$ cat config.mk
export PLATFORM = ihp-sg13g2
export DESIGN_NAME = mcu_link_sequencer
export DESIGN_NICKNAME = d
export VERILOG_FILES = /design/src/rtl/mcu_link_sequencer_pkg.sv /design/src/rtl/mcu_link_sequencer_flag_sync.sv /design/src/rtl/mcu_link_sequencer.sv
export SDC_FILE = /design/constraint.sdc
export NUM_CORES = 1
export LEC_CHECK = 0
export ABC_AREA = 1
export BUFFER_PORTS_ARGS = -buffer_cell sg13g2_buf_2
export CORE_MARGIN = 20
export CORE_UTILIZATION = 55
export DETAILED_ROUTE_END_ITERATION = 6
export PLACE_DENSITY = 0.78
export SETUP_SLACK_MARGIN = 0.1
export SYNTH_ARGS = -nofsm -noshare
export SYNTH_HDL_FRONTEND = slang
export SYNTH_SLANG_ARGS = --single-unit
$ cat constraint.sdc
create_clock -name CLK -period 1.16 [get_ports CLK]
set_input_delay 0.116 -clock CLK [delete_from_list [all_inputs] [get_ports CLK]]
set_output_delay 0.116 -clock CLK [all_outputs]
set_load 0.01 [all_outputs]
$ cat src/rtl/mcu_link_sequencer_pkg.sv
// Shared types and constants for the MCU-side link sequencer.
// The TX and RX state encodings are kept here so that the top level and any future probes use one definition.
package mcu_link_pkg;

    localparam int BYTE_W = 8;
    localparam int CNT_W  = 8;

    typedef enum logic [2:0] {
        T_IDLE,
        T_SETUP,
        T_PULSE,
        T_ARM,
        T_WAIT
    } tx_state_t;

    typedef enum logic [2:0] {
        R_INIT,
        R_WAIT,
        R_SAMPLE,
        R_HOLD,
        R_ACK,
        R_CLEAR
    } rx_state_t;

endpackage

$ cat src/rtl/mcu_link_sequencer_flag_sync.sv
// Multi-flop synchronizer for a single asynchronous CPLD flag.
// The reset value is a parameter so that each flag can power up in its inactive level.
module flag_sync #(
    parameter int   SYNC_STAGES = 2,
    parameter logic RST_VAL     = 1'b0
) (
    input  logic clk,
    input  logic rst_n,
    input  logic d,
    output logic q
);

    logic [SYNC_STAGES-1:0] sync_q;

    always_ff @(posedge clk or negedge rst_n) begin
        if (!rst_n) begin
            sync_q <= {SYNC_STAGES{RST_VAL}};
        end else begin
            sync_q <= {sync_q[SYNC_STAGES-2:0], d};
        end
    end

    assign q = sync_q[SYNC_STAGES-1];

endmodule

$ cat src/rtl/mcu_link_sequencer.sv
// MCU-side sequencer for the 6502 interface CPLD: buffered TX handshake and RX capture.
// TX and RX run as independent FSMs; all CPLD-facing strobes are registered.
module mcu_link_sequencer
    import mcu_link_pkg::*;
#(
    parameter int FIFO_DEPTH  = 4,
    parameter int SYNC_STAGES = 2,
    parameter int SETUP_CYC   = 2,
    parameter int PULSE_CYC   = 4,
    parameter int SAMPLE_CYC  = 2
) (
    input  logic                        CLK,
    input  logic                        RST_N,
    input  logic [BYTE_W-1:0]           S_TX_DATA,
    input  logic                        S_TX_VALID,
    output logic                        S_TX_READY,
    output logic [BYTE_W-1:0]           M_RX_DATA,
    output logic                        M_RX_VALID,
    input  logic                        M_RX_READY,
    output logic [BYTE_W-1:0]           TX_DATA,
    output logic                        TX_LOAD,
    input  logic [BYTE_W-1:0]           RX_DATA,
    output logic                        RX_OE_N,
    output logic                        RX_ACK,
    input  logic                        DATA_TAKEN,
    input  logic                        DATA_WRITTEN,
    output logic [$clog2(FIFO_DEPTH):0] TX_LEVEL,
    output logic                        LINK_IDLE
);

    localparam int AW = $clog2(FIFO_DEPTH);
    localparam int LW = AW + 1;

    logic dt_s;
    logic dw_s;

    // DATA_TAKEN idles high (latch empty), DATA_WRITTEN idles low.
    flag_sync #(
        .SYNC_STAGES (SYNC_STAGES),
        .RST_VAL     (1'b1)
    ) u_sync_taken (
        .clk   (CLK),
        .rst_n (RST_N),
        .d     (DATA_TAKEN),
        .q     (dt_s)
    );

    flag_sync #(
        .SYNC_STAGES (SYNC_STAGES),
        .RST_VAL     (1'b0)
    ) u_sync_written (
        .clk   (CLK),
        .rst_n (RST_N),
        .d     (DATA_WRITTEN),
        .q     (dw_s)
    );

    tx_state_t        tx_state, tx_next;
    rx_state_t        rx_state, rx_next;
    logic [CNT_W-1:0] tx_cnt, rx_cnt;

    logic [BYTE_W-1:0] fifo_mem [FIFO_DEPTH];
    logic [AW-1:0]     wr_ptr, rd_ptr;
    logic [LW-1:0]     level;
    logic              rdy_en;
    logic              push, pop;
    logic              fifo_empty, fifo_full;

    assign fifo_empty = (level == '0);
    assign fifo_full  = (level == LW'(FIFO_DEPTH));
    assign pop        = (tx_state == T_IDLE) && !fifo_empty;
    // A full FIFO still accepts a byte in the cycle the head is popped.
    assign S_TX_READY = rdy_en && (!fifo_full || pop);
    assign push       = S_TX_VALID && S_TX_READY;

    always_ff @(posedge CLK or negedge RST_N) begin
        if (!RST_N) begin
            rdy_en <= 1'b0;
            wr_ptr <= '0;
            rd_ptr <= '0;
            level  <= '0;
        end else begin
            rdy_en <= 1'b1;
            if (push) wr_ptr <= wr_ptr + AW'(1);
            if (pop)  rd_ptr <= rd_ptr + AW'(1);
            case ({push, pop})
                2'b10:   level <= level + LW'(1);
                2'b01:   level <= level - LW'(1);
                default: level <= level;
            endcase
        end
    end

    always_ff @(posedge CLK) begin
        if (push) fifo_mem[wr_ptr] <= S_TX_DATA;
    end

    assign TX_LEVEL  = level;
    assign LINK_IDLE = fifo_empty && (tx_state == T_IDLE);

    logic tx_load_nxt, rx_ack_nxt, rx_oe_n_nxt, m_valid_nxt, rx_capture;

    // State registers, phase counters and registered outputs.
    always_ff @(posedge CLK or negedge RST_N) begin
        if (!RST_N) begin
            tx_state   <= T_IDLE;
            rx_state   <= R_INIT;
            tx_cnt     <= '0;
            rx_cnt     <= '0;
            TX_LOAD    <= 1'b0;
            RX_ACK     <= 1'b0;
            RX_OE_N    <= 1'b1;
            M_RX_VALID <= 1'b0;
            TX_DATA    <= '0;
            M_RX_DATA  <= '0;
        end else begin
            tx_state   <= tx_next;
            rx_state   <= rx_next;
            tx_cnt     <= (tx_next != tx_state) ? '0 : tx_cnt + CNT_W'(1);
            rx_cnt     <= (rx_next != rx_state) ? '0 : rx_cnt + CNT_W'(1);
            TX_LOAD    <= tx_load_nxt;
            RX_ACK     <= rx_ack_nxt;
            RX_OE_N    <= rx_oe_n_nxt;
            M_RX_VALID <= m_valid_nxt;
            if (pop)        TX_DATA   <= fifo_mem[rd_ptr];
            if (rx_capture) M_RX_DATA <= RX_DATA;
        end
    end

    always_comb begin
        tx_next = tx_state;
        case (tx_state)
            T_IDLE:  if (!fifo_empty)                        tx_next = T_SETUP;
            T_SETUP: if (tx_cnt == CNT_W'(SETUP_CYC - 1))    tx_next = T_PULSE;
            T_PULSE: if (tx_cnt == CNT_W'(PULSE_CYC - 1))    tx_next = T_ARM;
            T_ARM:   if (!dt_s)                              tx_next = T_WAIT;
            T_WAIT:  if (dt_s)                               tx_next = T_IDLE;
            default:                                         tx_next = T_IDLE;
        endcase
    end

    // R_INIT is entered from reset with RX_ACK still low, so it runs one extra count.
    always_comb begin
        rx_next = rx_state;
        case (rx_state)
            R_INIT:   if (rx_cnt == CNT_W'(PULSE_CYC))       rx_next = R_WAIT;
            R_WAIT:   if (dw_s)                              rx_next = R_SAMPLE;
            R_SAMPLE: if (rx_cnt == CNT_W'(SAMPLE_CYC - 1))  rx_next = R_HOLD;
            R_HOLD:   if (M_RX_READY)                        rx_next = R_ACK;
            R_ACK:    if (rx_cnt == CNT_W'(PULSE_CYC - 1))   rx_next = R_CLEAR;
            R_CLEAR:  if (!dw_s)                             rx_next = R_WAIT;
            default:                                         rx_next = R_WAIT;
        endcase
    end

    // Strobes are decoded from the next state and registered, so they never glitch.
    always_comb begin
        tx_load_nxt = (tx_next == T_PULSE);
        rx_ack_nxt  = (rx_next == R_INIT) || (rx_next == R_ACK);
        rx_oe_n_nxt = (rx_next != R_SAMPLE);
        m_valid_nxt = (rx_next == R_HOLD);
        rx_capture  = (rx_state == R_SAMPLE) && (rx_next == R_HOLD);
    end

endmodule

Yosys cells after proc, flatten, opt, wreduce, memory -nomap -nowiden --
Memory sizes are Yosys's and may differ from the RTL's. A register that Yosys moved wholly into a read port is not among the register bits. Index checks and enable logic that the tools add are counted. W data, S select, Z words.
Word-level totals: output and inout bits 25, input port bits 22, register bits after elaboration 46, RAM bits 32, word-level logic and storage cells 78, memories 1
Memories:
- fifo_mem | words 4, bits a word 8, rd ports 1, clocked after memory_dff 1, write ports 1, line mcu_link_sequencer.sv:62 | logic [BYTE_W-1:0] fifo_mem [FIFO_DEPTH];
Operators by class: multiplexer cells 18, reductions and logical operators 15, add/subtract/negate cells 6, equality and inequality tests 23
Operator list (number):
- $mux W3 | 11
- $eq A3 B2 Y1 const B | 6
- $pmux W3 S6 | 1
- $add A8 B1 Y8 const B | 2
- $eq A8 B1 Y1 const B | 2
- $eq A8 B2 Y1 const B | 2
- $mux W8 | 2
- $eq A3 B3 Y1 const B | 5
- $pmux W3 S5 | 1
- $logic_not A3 Y1 | 4
- $eq A8 B3 Y1 const B | 1
- $eq A3 B1 Y1 const B | 2
- $ne A3 B3 Y1 | 2
- $pmux W3 S2 | 1
- $logic_and A1 B1 Y1 | 5
- $add A2 B1 Y2 const B | 2
- $add A3 B1 Y3 const B | 1
- $logic_not A1 Y1 | 3
- $ne A3 B2 Y1 const B | 1
- $sub A3 B1 Y3 const B | 1
- $eq A2 B1 Y1 const B | 1
- $eq A2 B2 Y1 const B | 1
- $logic_or A1 B1 Y1 | 2
- $mux W1 | 2
- $reduce_bool A2 Y1 | 1

Logic depth before layout (Yosys ltp) --
Gate-level depths: netlist of run 1.
word-level depth 8, mapped depth 10, depth with buffers taken out 10

Hierarchy --
From an unflattened synthesis of run 1, not the netlist that was laid out.
Second synthesis, totals: cells, all modules 405, area total of the unflattened synthesis 7032.6 um^2
Modules (own cells, without submodules):
- mcu_link_sequencer | sequential area each 4017.1 um^2, times used 1, area an instance 6822.1 um^2, cells each 399
- flag_sync at u_sync_taken | sequential area each 98.0 um^2, times used 1, area an instance 112.5 um^2, cells each 4
- flag_sync at u_sync_written | sequential area each 98.0 um^2, times used 1, area an instance 98.0 um^2, cells each 2

Worst setup path after synthesis of run 1 --
OpenSTA, ideal clock, no wires.
path type reg2reg, start register tx_state[2], end memory fifo_mem[1][0], required time 1034 ps, cell stages (with the launch flop) 9, clock period less this slack 1079 ps, path buffers 1, arrival 953 ps, setup time 126 ps, setup slack 81 ps, path through dfrbpq_1 > nor3_2 > nor2_2 > nor2_2 > nand2_2 > nor2b_2 > nand2_2 > buf_8 > o21ai_1
On the way: word-level cells in the longest chain between the ends 7
RTL lines:
- start: declaration | line mcu_link_sequencer.sv:58 | tx_state_t tx_state, tx_next;
- start signal: assignment | line mcu_link_sequencer.sv:117 | tx_state <= tx_next;
- $logic_not A3 Y1 | line mcu_link_sequencer.sv:71 | assign pop = (tx_state == T_IDLE) && !fifo_empty;
- $logic_and A1 B1 Y1 | line mcu_link_sequencer.sv:71
- $logic_or A1 B1 Y1 | line mcu_link_sequencer.sv:73 | assign S_TX_READY = rdy_en && (!fifo_full || pop);
- $logic_and A1 B1 Y1 | line mcu_link_sequencer.sv:73
- named net S_TX_READY | line mcu_link_sequencer.sv:16 | output logic S_TX_READY,
- $logic_and A1 B1 Y1 | line mcu_link_sequencer.sv:74 | assign push = S_TX_VALID && S_TX_READY;
- $mux W1 | line mcu_link_sequencer.sv:95 | if (push) fifo_mem[wr_ptr] <= S_TX_DATA;
- $mux W1 (implied by the code) | line mcu_link_sequencer.sv:95
- end: declaration | line mcu_link_sequencer.sv:62
The timed path passes the listed nets, and every way through them passes these cells.

Worst setup path in the final report of run 1 --
start register tx_state[1], end memory fifo_mem[3][1]
On the way: word-level cells in the longest chain between the ends 7
RTL lines (line):
- $logic_not A3 Y1 | mcu_link_sequencer.sv:71
- $logic_and A1 B1 Y1 | mcu_link_sequencer.sv:71
- $logic_or A1 B1 Y1 | mcu_link_sequencer.sv:73
- $logic_and A1 B1 Y1 | mcu_link_sequencer.sv:73
- $logic_and A1 B1 Y1 | mcu_link_sequencer.sv:74
- $mux W1 | mcu_link_sequencer.sv:95
- $mux W1 (implied by the code) | mcu_link_sequencer.sv:95
No other way between the ends.

==> run summary, run 1 <==
Initial Util - 0.570
Routed Antenna Nets - 0
Crit Path Class - reg -> reg
Clk pwr share - 0.169
die width - 153 um
cts bufs inserted - 17
full die area - 0.0235 mm^2
Core Util, Final - 0.729
Routed WL per cell - 21.0 um
Critical R2R Launch - tx_state[1]$_DFF_PN0_
placed instance count - 498
antenna cells - 0
period utilization - 1.02
global-route wire length before repair - 19.1 mm
Synth Register Bits - 86
Cell Count, Final, Fillers Out - 573
core outline area - 0.0124 mm^2
Max Transition Viols Final - 0
Pre-Repair DR Iteration Count - 4
Metal4 Wirelength - 239 um
CTS tree - built
f_max - 849 MHz
Die Y - 153 um
Worst EP arrival - 1380 ps
simple-gate share of the synthesized area - 0.175
Cell Rows - 29
cell taking the most area after synthesis - dfrbpq_1
root cell of the clock tree - buf_4
worst-margin pin slew - 226 ps
post-DP HPWL - 8.32 mm
Fin Setup TNS - -78.3 ps
Yosys top cell area share - 0.598
final hold slack - 27.4 ps
most frequent cells in the layout - 73 x dfrbpq_1, 57 x o21ai_1, 56 x inv_1
violated checks - fanout limit, setup timing
layout net count - 582
r2r setup slk - -20 ps
H-tree lvl count - 4
largest family of logic cells by synthesized area - simple AND/OR/NAND/NOR gates
Area contributors post-synth - dfrbpq_1 60%, o21ai_1 7.3%, nand2_1 6.2%
Comb pwr share - 0.283
Final WS setup - -17.4 ps
register area - 0.00424 mm^2
CTS clk-pin slew, worst paths - 40 ps
worst slack at placement - -24.7 ps
IO Pins - 47
most common cell after layout, fill and taps aside - dfrbpq_1
Max Buffers Root-to-Sink - 2
XOR/XNOR share of the synthesized area - 0.0371
post-synthesis sequential area ratio - 0.598
finished layout cell area - 0.00901 mm^2
Max Clock Skew - 5.22 ps
DR vias/cell - 5.46
max-fanout violation count - 1
Netlist cell types - 26
cells on worst reg2reg path - 8
grt ovf - 0
final hold vios - 0
Pint - 8.26 mW
vias in the first global route - 3,114
sw power - 2.87 mW
Starting DRT DRC Count - 134
port buffer count - 46
Syn-to-layout area delta - 27.9%
Sw Share - 0.258
Worst EP required - 1360 ps
mapped cell area - 0.00705 mm^2
worst-skew pair later-pin latency - 330 ps
# clock sinks - 86
RSZ-0062 raised after global routing - true
GRT Resource Usage Total - 0.0696
mux cell area share after synthesis - 0.0412
status - finished, violations left
Synth Flop Type - dfrbpq_1
maximum vdd drop - 12,800 uV
vias - 3,129
routed wire length - 12.0 mm
Startpoint Class - flip-flop
final setup fails - 8
HP Class - in -> async
syn avg cell area - 17.5 um^2
fillers - 536
drc violations - 0
Cells after Synth - 402
Metal3 Wirelength - 4.80 mm
Compound-Gate Fraction of Synth Area - 0.0901
pin count of the biggest net entering global routing - 17
initial antenna violation count - 0
RR Endpoint - fifo_mem[3][1]$_DFFE_PP_
crit path max fanout - 6
Synthesis Warnings - 1
GPL Wtd Cong - 0.521
PD cells - 1230 mW/mm^2
P_leak - 278 nW
Setup crit end kind - flip-flop
area occupied by multi-input gates - 0.00255 mm^2
# Taps - 0
share of cells above drive strength 1 - 0.246
Pwr Total - 11.1 mW
post-route minimum period - 1180 ps
DP Area - 0.00784 mm^2
routed length on Metal2 - 7.01 mm
max-cap violations - 0
Worst slew margin - 0.910
Flop pwr share - 0.548
cells in the mapped netlist, types with 2 or more instances:
cell type  number
nand2_2         5
nand4_1         5
nor2_2          4
xor2_1          3
nand2_1        60
inv_1          48
xnor2_1        15
nor2_1         39
nor2b_1         3
nor2b_2         2
a21oi_1        13
buf_4           3
buf_8           2
nor3_1         13
buf_1           5
buf_2           2
o21ai_1        57
mux2_1         16
nand2b_1        5
nand3_1        11
dfrbpq_1       86
power by group through the flow:
stage                     sequential, mW  clock, mW  combinational, mW
final                               6.09       1.88               3.15
after global routing                6.18       2.03               3.50
after CTS                           6.07       1.92               2.88
after detailed placement            6.12          0               2.69
after global placement              6.07          0               2.61
after floorplan                     6.06          0               1.81
sequential cells by signal, summed over array words and instances, names as in the netlist, 2 cells and up:
register               flops
M_RX_DATA                  8
TX_DATA                    8
TX_LEVEL                   3
fifo_mem                  32
rd_ptr                     2
rx_cnt                     8
rx_state                   3
tx_cnt                     8
tx_state                   3
u_sync_taken.sync_q        2
u_sync_written.sync_q      2
wr_ptr                     2
timing repair:
action | in CTS | in global routing
pin swaps | 5 | 16
setup buffers | 13 | 19
hold buffers | 11 | 0
endpoints found under the setup margin | 51 | 63
hold endpoints to repair | 12 | 0
resized for setup | 22 | 39
worst max-delay path, cell delays in order, from the launching register on:
cell and delay, ps:
dfrbpq_2 200, nor3_2 130, nor2_2 70, nor2_2 80
nand2_2 110, nor2b_2 120, nand2_2 140, buf_8 120
o21ai_1 90
area by class of cell:
| type | instances | area share |
|---|---|---|
| clock buffer | 22 | 0.0475 |
| multi-input combinational | 255 | 0.283 |
| timing repair buffer | 119 | 0.137 |
| tie | 33 | 0.0266 |
| inverter | 48 | 0.0298 |
| clock inverter | 10 | 0.00604 |
| sequential | 86 | 0.470 |
logic make-up after synthesis:
group	after synthesis
and+or+nand+nor	151
DFF	86
AOI/OAI and AO/OA	70
buffers and inverters	60
xor gates and xnor gates	18
muxes	16
other	1
routing by layer:
metal / vias to the layer above / global-route usage / share of wire
Metal2: 1399 / 0.187 / 0.58
Metal5: - / 0 / 0
Metal4: 0 / 0 / 0.020
Metal1: 1668 / - / -
Metal3: 62 / 0.102 / 0.40
worst max path at each step:
stage | startpoint | cells after the start | end
after floorplan | tx_state[0]$_DFF_PN0_ | 8 | fifo_mem[1][0]$_DFFE_PP_
after global placement | tx_state[0]$_DFF_PN0_ | 8 | fifo_mem[3][6]$_DFFE_PP_
after detailed placement | tx_state[1]$_DFF_PN0_ | 8 | fifo_mem[3][7]$_DFFE_PP_
after CTS | tx_state[0]$_DFF_PN0_ | 8 | fifo_mem[3][1]$_DFFE_PP_
after global routing | tx_state[1]$_DFF_PN0_ | 8 | fifo_mem[3][4]$_DFFE_PP_
final | tx_state[1]$_DFF_PN0_ | 8 | fifo_mem[3][1]$_DFFE_PP_
Power figures use the tool's default switching activity.
==> run 2, diff against run 1 <==
PLACE_DENSITY = 0.77   (was 0.78)
==> run summary, run 2 (synthesis gave the netlist of run 1 again) <==
Critical R2R Launch - tx_state[1]$_DFF_PN0_
worst setup path start - tx_state[1]$_DFF_PN0_
Setup crit end kind - flip-flop
max-cap violations - 0
status - finished, violations left
maximum vdd drop - 13,500 uV
RR Endpoint - fifo_mem[3][0]$_DFFE_PP_
Die Y - 153 um
P_leak - 279 nW
cts bufs inserted - 17
# clock sinks - 86
Pre-Repair DR Iteration Count - 4
pin count of the biggest net entering global routing - 17
Comb pwr share - 0.282
HP Class - in -> reg
Routed WL per cell - 21.5 um
share of cells above drive strength 1 - 0.257
Startpoint Class - flip-flop
final setup fails - 0
final hold vios - 0
worst-skew pair later-pin latency - 330 ps
Crit Path Class - reg -> reg
Biggest register - fifo_mem
H-tree lvl count - 4
max reg flops - 32
port buffer count - 46
Clk pwr share - 0.169
grt ovf - 0
# Taps - 0
final hold slack - 28.4 ps
GPL Wtd Cong - 0.528
worst slack at placement - -5.86 ps
max-fanout violation count - 1
period utilization - 0.962
cells on worst reg2reg path - 8
Cell Rows - 29
Max Clock Skew - 5.95 ps
DR vias/cell - 5.43
core outline area - 0.0124 mm^2
Pwr Total - 11.1 mW
Final WS setup - 44.0 ps
PD cells - 1240 mW/mm^2
CTS clk-pin slew, worst paths - 40 ps
vias - 3,083
post-route minimum period - 1120 ps
root cell of the clock tree - buf_4
initial antenna violation count - 0
Initial Util - 0.570
global-route wire length before repair - 18.7 mm
critical path endpoint - fifo_mem[3][0]$_DFFE_PP_
Syn-to-layout area delta - 27.5%
Worst EP required - 1360 ps
Max Buffers Root-to-Sink - 2
routed wire length - 12.2 mm
Max Transition Viols Final - 0
r2r setup slk - 40 ps
vias in the first global route - 3,056
violated checks - fanout limit
Routed Antenna Nets - 0
Worst EP arrival - 1320 ps
Flop pwr share - 0.550
full die area - 0.0235 mm^2
RSZ-0062 raised after global routing - true
post-DP HPWL - 8.33 mm
die width - 153 um
IO Pins - 47
Pint - 8.27 mW
Worst slew margin - 0.914
layout net count - 577
Sw Share - 0.257
f_max - 896 MHz
Starting DRT DRC Count - 169
GRT Resource Usage Total - 0.0698
drc violations - 0
most common cell after layout, fill and taps aside - dfrbpq_1
antenna cells - 0
sw power - 2.86 mW
CTS tree - built
crit path max fanout - 5
worst-margin pin slew - 214 ps
most frequent cells in the layout - 76 x dfrbpq_1, 58 x buf_2, 57 x o21ai_1
==> run 2: cell count changes in the layout (fill, tap and decap cells not counted), sizes merged <==
cell	previous run	this run
buf	130	125
==> run 2: layer usage <==
layer	global-route usage	wire (um)	up-vias
Metal1	-	-	1650
Metal2	0.182	6870	1373
Metal3	0.105	4920	60
Metal4	0.000780	446	0
Metal5	0	0	-
==> run 2: power by group through the flow <==
| stage | Clock (mW) | Sequential, mW | Combinational (mW) |
|---|---|---|---|
| floorplan | 0 | 6.06 | 1.81 |
| global placement | 0 | 6.07 | 2.62 |
| detailed placement | 0 | 6.11 | 2.69 |
| CTS | 1.92 | 6.08 | 2.84 |
| global route | 2.04 | 6.20 | 3.50 |
| finish | 1.88 | 6.12 | 3.14 |
==> run 2: worst min path at each step <==
stage,startpoint,end,slack [ps],cells past startpoint
floorplan,DATA_WRITTEN,u_sync_written.sync_q[0]$_DFF_PN0_,150,0
global placement,u_sync_written.sync_q[0]$_DFF_PN0_,u_sync_written.sync_q[1]$_DFF_PN0_,190,0
detailed placement,u_sync_written.sync_q[0]$_DFF_PN0_,u_sync_written.sync_q[1]$_DFF_PN0_,190,0
CTS,S_TX_DATA[7],fifo_mem[3][7]$_DFFE_PP_,6,3
global route,RST_N,M_RX_VALID$_DFF_PN0_,6,1
finish,S_TX_DATA[7],fifo_mem[3][7]$_DFFE_PP_,30,3
==> run 2: what timing repair did <==
item / CTS / global route
setup buffers: 13 / 15
endpoints found under the hold margin: 11 / 0
hold buffers: 11 / 0
setup endpoints to repair: 49 / 70
pin swaps: 7 / 16
resized for setup: 13 / 53
==> run 2: layout make-up <==
type	count	area [um^2]
Inverter	48	267
Clock inverter	10	54.4
Sequential cell	86	4230
Tie cell	33	240
Clock buffer	22	428
Timing Repair Buffer	114	1200
Fill cell	532	3380
Multi-Input combinational cell	255	2560
==> run 2: critical path: stages (launching register included) <==
cell and delay (ps):
dfrbpq_2 190, nor3_2 130, nor2_2 70, nor2_2 70, nand2_2 80, nor2b_2 100, nand2_2 140, buf_8 120
o21ai_1 80
==> run 2: stage by stage <==
stage          instances  area (um^2)  setup TNS, ps  utilization
6_report             568         8990              0        0.727
5_1_grt              568         8990           -162        0.727
4_1_cts              553         8670              0        0.701
3_5_place_dp         497         7840          -11.4        0.634
3_3_place_gp         497         7840              0        0.634
2_1_floorplan        434         7290              0            -
==> run 3, diff against run 2 <==
RECOVER_POWER = 25   (was default)
==> run summary, run 3 (synthesis gave the netlist of run 1 again) <==
most frequent cells in the layout - 76 x dfrbpq_1, 57 x o21ai_1, 56 x buf_2
antenna cells - 0
Critical R2R Launch - tx_state[1]$_DFF_PN0_
layout net count - 577
Max Buffers Root-to-Sink - 2
port buffer count - 46
Cell Rows - 29
Initial Util - 0.570
pin count of the biggest net entering global routing - 17
Worst EP required - 1360 ps
# Taps - 0
post-route minimum period - 1120 ps
Crit Path Class - reg -> reg
vias - 3,109
DR vias/cell - 5.47
register area - 0.00423 mm^2
f_max - 896 MHz
maximum vdd drop - 13,500 uV
status - finished, violations left
CTS tree - built
Pwr Total - 11.1 mW
Syn-to-layout area delta - 27.2%
drc violations - 0
final hold vios - 0
placed instance count - 497
GPL Wtd Cong - 0.528
Max Clock Skew - 5.62 ps
full die area - 0.0235 mm^2
vias in the first global route - 3,056
IO Pins - 47
DP Area - 0.00784 mm^2
worst-margin pin slew - 223 ps
RSZ-0062 raised after global routing - true
routed wire length - 12.2 mm
GRT Resource Usage Total - 0.0698
Max stage delay cell, worst path - dfrbpq_2
r2r setup slk - 40 ps
initial antenna violation count - 0
Routed Antenna Nets - 0
max-cap violations - 0
Biggest register - fifo_mem
share of cells above drive strength 1 - 0.252
Largest delay share family, worst path - simple AND/OR/NAND/NOR gates
die width - 153 um
Worst Path Buf+Inv - 1
finished layout cell area - 0.00897 mm^2
max-fanout violation count - 1
root cell of the clock tree - buf_4
Starting DRT DRC Count - 166
Cell Count, Final, Fillers Out - 568
global-route wire length before repair - 18.7 mm
violated checks - fanout limit
cts bufs inserted - 17
crit path max fanout - 5
RR Endpoint - fifo_mem[3][0]$_DFFE_PP_
Worst path max stage delay - 190 ps
P_leak - 279 nW
Critical Path, Cell by Cell - nor3_2, nor2_2, nor2_2, nand2_2, nor2b_2, nand2_2, buf_8, o21ai_1
cells on worst reg2reg path - 8
Hold EP - fifo_mem[3][7]$_DFFE_PP_
H-tree lvl count - 4
CTS clk-pin slew, worst paths - 40 ps
hold path depth - 3
Pre-Repair DR Iteration Count - 4
Startpoint Class - flip-flop
final setup fails - 0
# clock sinks - 86
Setup crit end kind - flip-flop
HP Class - in -> reg
period utilization - 0.962
hold_sp - S_TX_DATA[7]
post-DP HPWL - 8.33 mm
worst slack at placement - -5.86 ps
fillers - 534
core outline area - 0.0124 mm^2
worst-skew pair later-pin latency - 330 ps
Worst EP arrival - 1320 ps
Worst slew margin - 0.911
PD cells - 1240 mW/mm^2
grt ovf - 0
Final WS setup - 44.4 ps
Die Y - 153 um
area occupied by multi-input gates - 0.00256 mm^2
Routed WL per cell - 21.5 um
max reg flops - 32
Max Transition Viols Final - 0
most common cell after layout, fill and taps aside - dfrbpq_1
-- run 3: cell types whose count changed in the layout (fill, tap and decap cells not counted) --
cell | before | now
buf_8 | 26 | 25
buf_1 | 39 | 42
buf_2 | 58 | 56
-- run 3: worst max path at each step --
| stage | depth (start not counted) | slack (ps) | endpoint | start |
|---|---|---|---|---|
| after CTS | 8 | 60 | fifo_mem[3][6]$_DFFE_PP_ | tx_state[2]$_DFF_PN0_ |
| after floorplan | 8 | 100 | fifo_mem[1][0]$_DFFE_PP_ | tx_state[0]$_DFF_PN0_ |
| after detailed placement | 8 | -6 | fifo_mem[1][0]$_DFFE_PP_ | tx_state[0]$_DFF_PN0_ |
| final | 8 | 40 | fifo_mem[3][0]$_DFFE_PP_ | tx_state[1]$_DFF_PN0_ |
| after global placement | 9 | 60 | fifo_mem[3][1]$_DFFE_PP_ | tx_state[0]$_DFF_PN0_ |
| after global routing | 6 | -30 | S_TX_READY | TX_LEVEL[1]$_DFFE_PN0P_ |
-- run 3: power by group --
group,switching [mW],internal [mW]
Sequential,0.468,5.65
Clock,0.761,1.11
Combinational,1.63,1.50
-- run 3: per-stage QoR --
| step | utilization | hold slack (ps) | setup TNS [ps] |
|---|---|---|---|
| 2_1_floorplan | - | 148 | 0 |
| 3_3_place_gp | 0.634 | 187 | 0 |
| 3_5_place_dp | 0.634 | 185 | -11.4 |
| 4_1_cts | 0.701 | 6.26 | 0 |
| 5_1_grt | 0.725 | 11.5 | -162 |
| 6_report | 0.725 | 28.0 | 0 |
-- run 3: final cells by class --
cell class / instances / area share
multi-input combinational: 255 / 0.286
clock inverter: 10 / 0.00607
clock buffer: 22 / 0.0478
timing repair buffer: 114 / 0.132
tie: 33 / 0.0267
sequential: 86 / 0.472
inverter: 48 / 0.0297
-- run 3: repair_timing --
item | CTS | global route
pin swaps | 7 | 16
gates resized for setup | 13 | 53
gates cloned | 0 | 0
hold buffers | 11 | 0
endpoints found under the setup margin | 49 | 70
endpoints found under the hold margin | 11 | 0
setup buffers | 13 | 15
-- run 3: metal layers --
layer / global-route usage / wire (um)
Metal5: 0 / 0
Metal4: 0.000780 / 474
Metal3: 0.105 / 4920
Metal2: 0.182 / 6830
-- run 3: tightest hold or removal path, delay by kind of cell --
| family | cells | cell delay (ps) |
|---|---|---|
| buf+inv | 2 | 140 |
| compound gates | 1 | 80 |
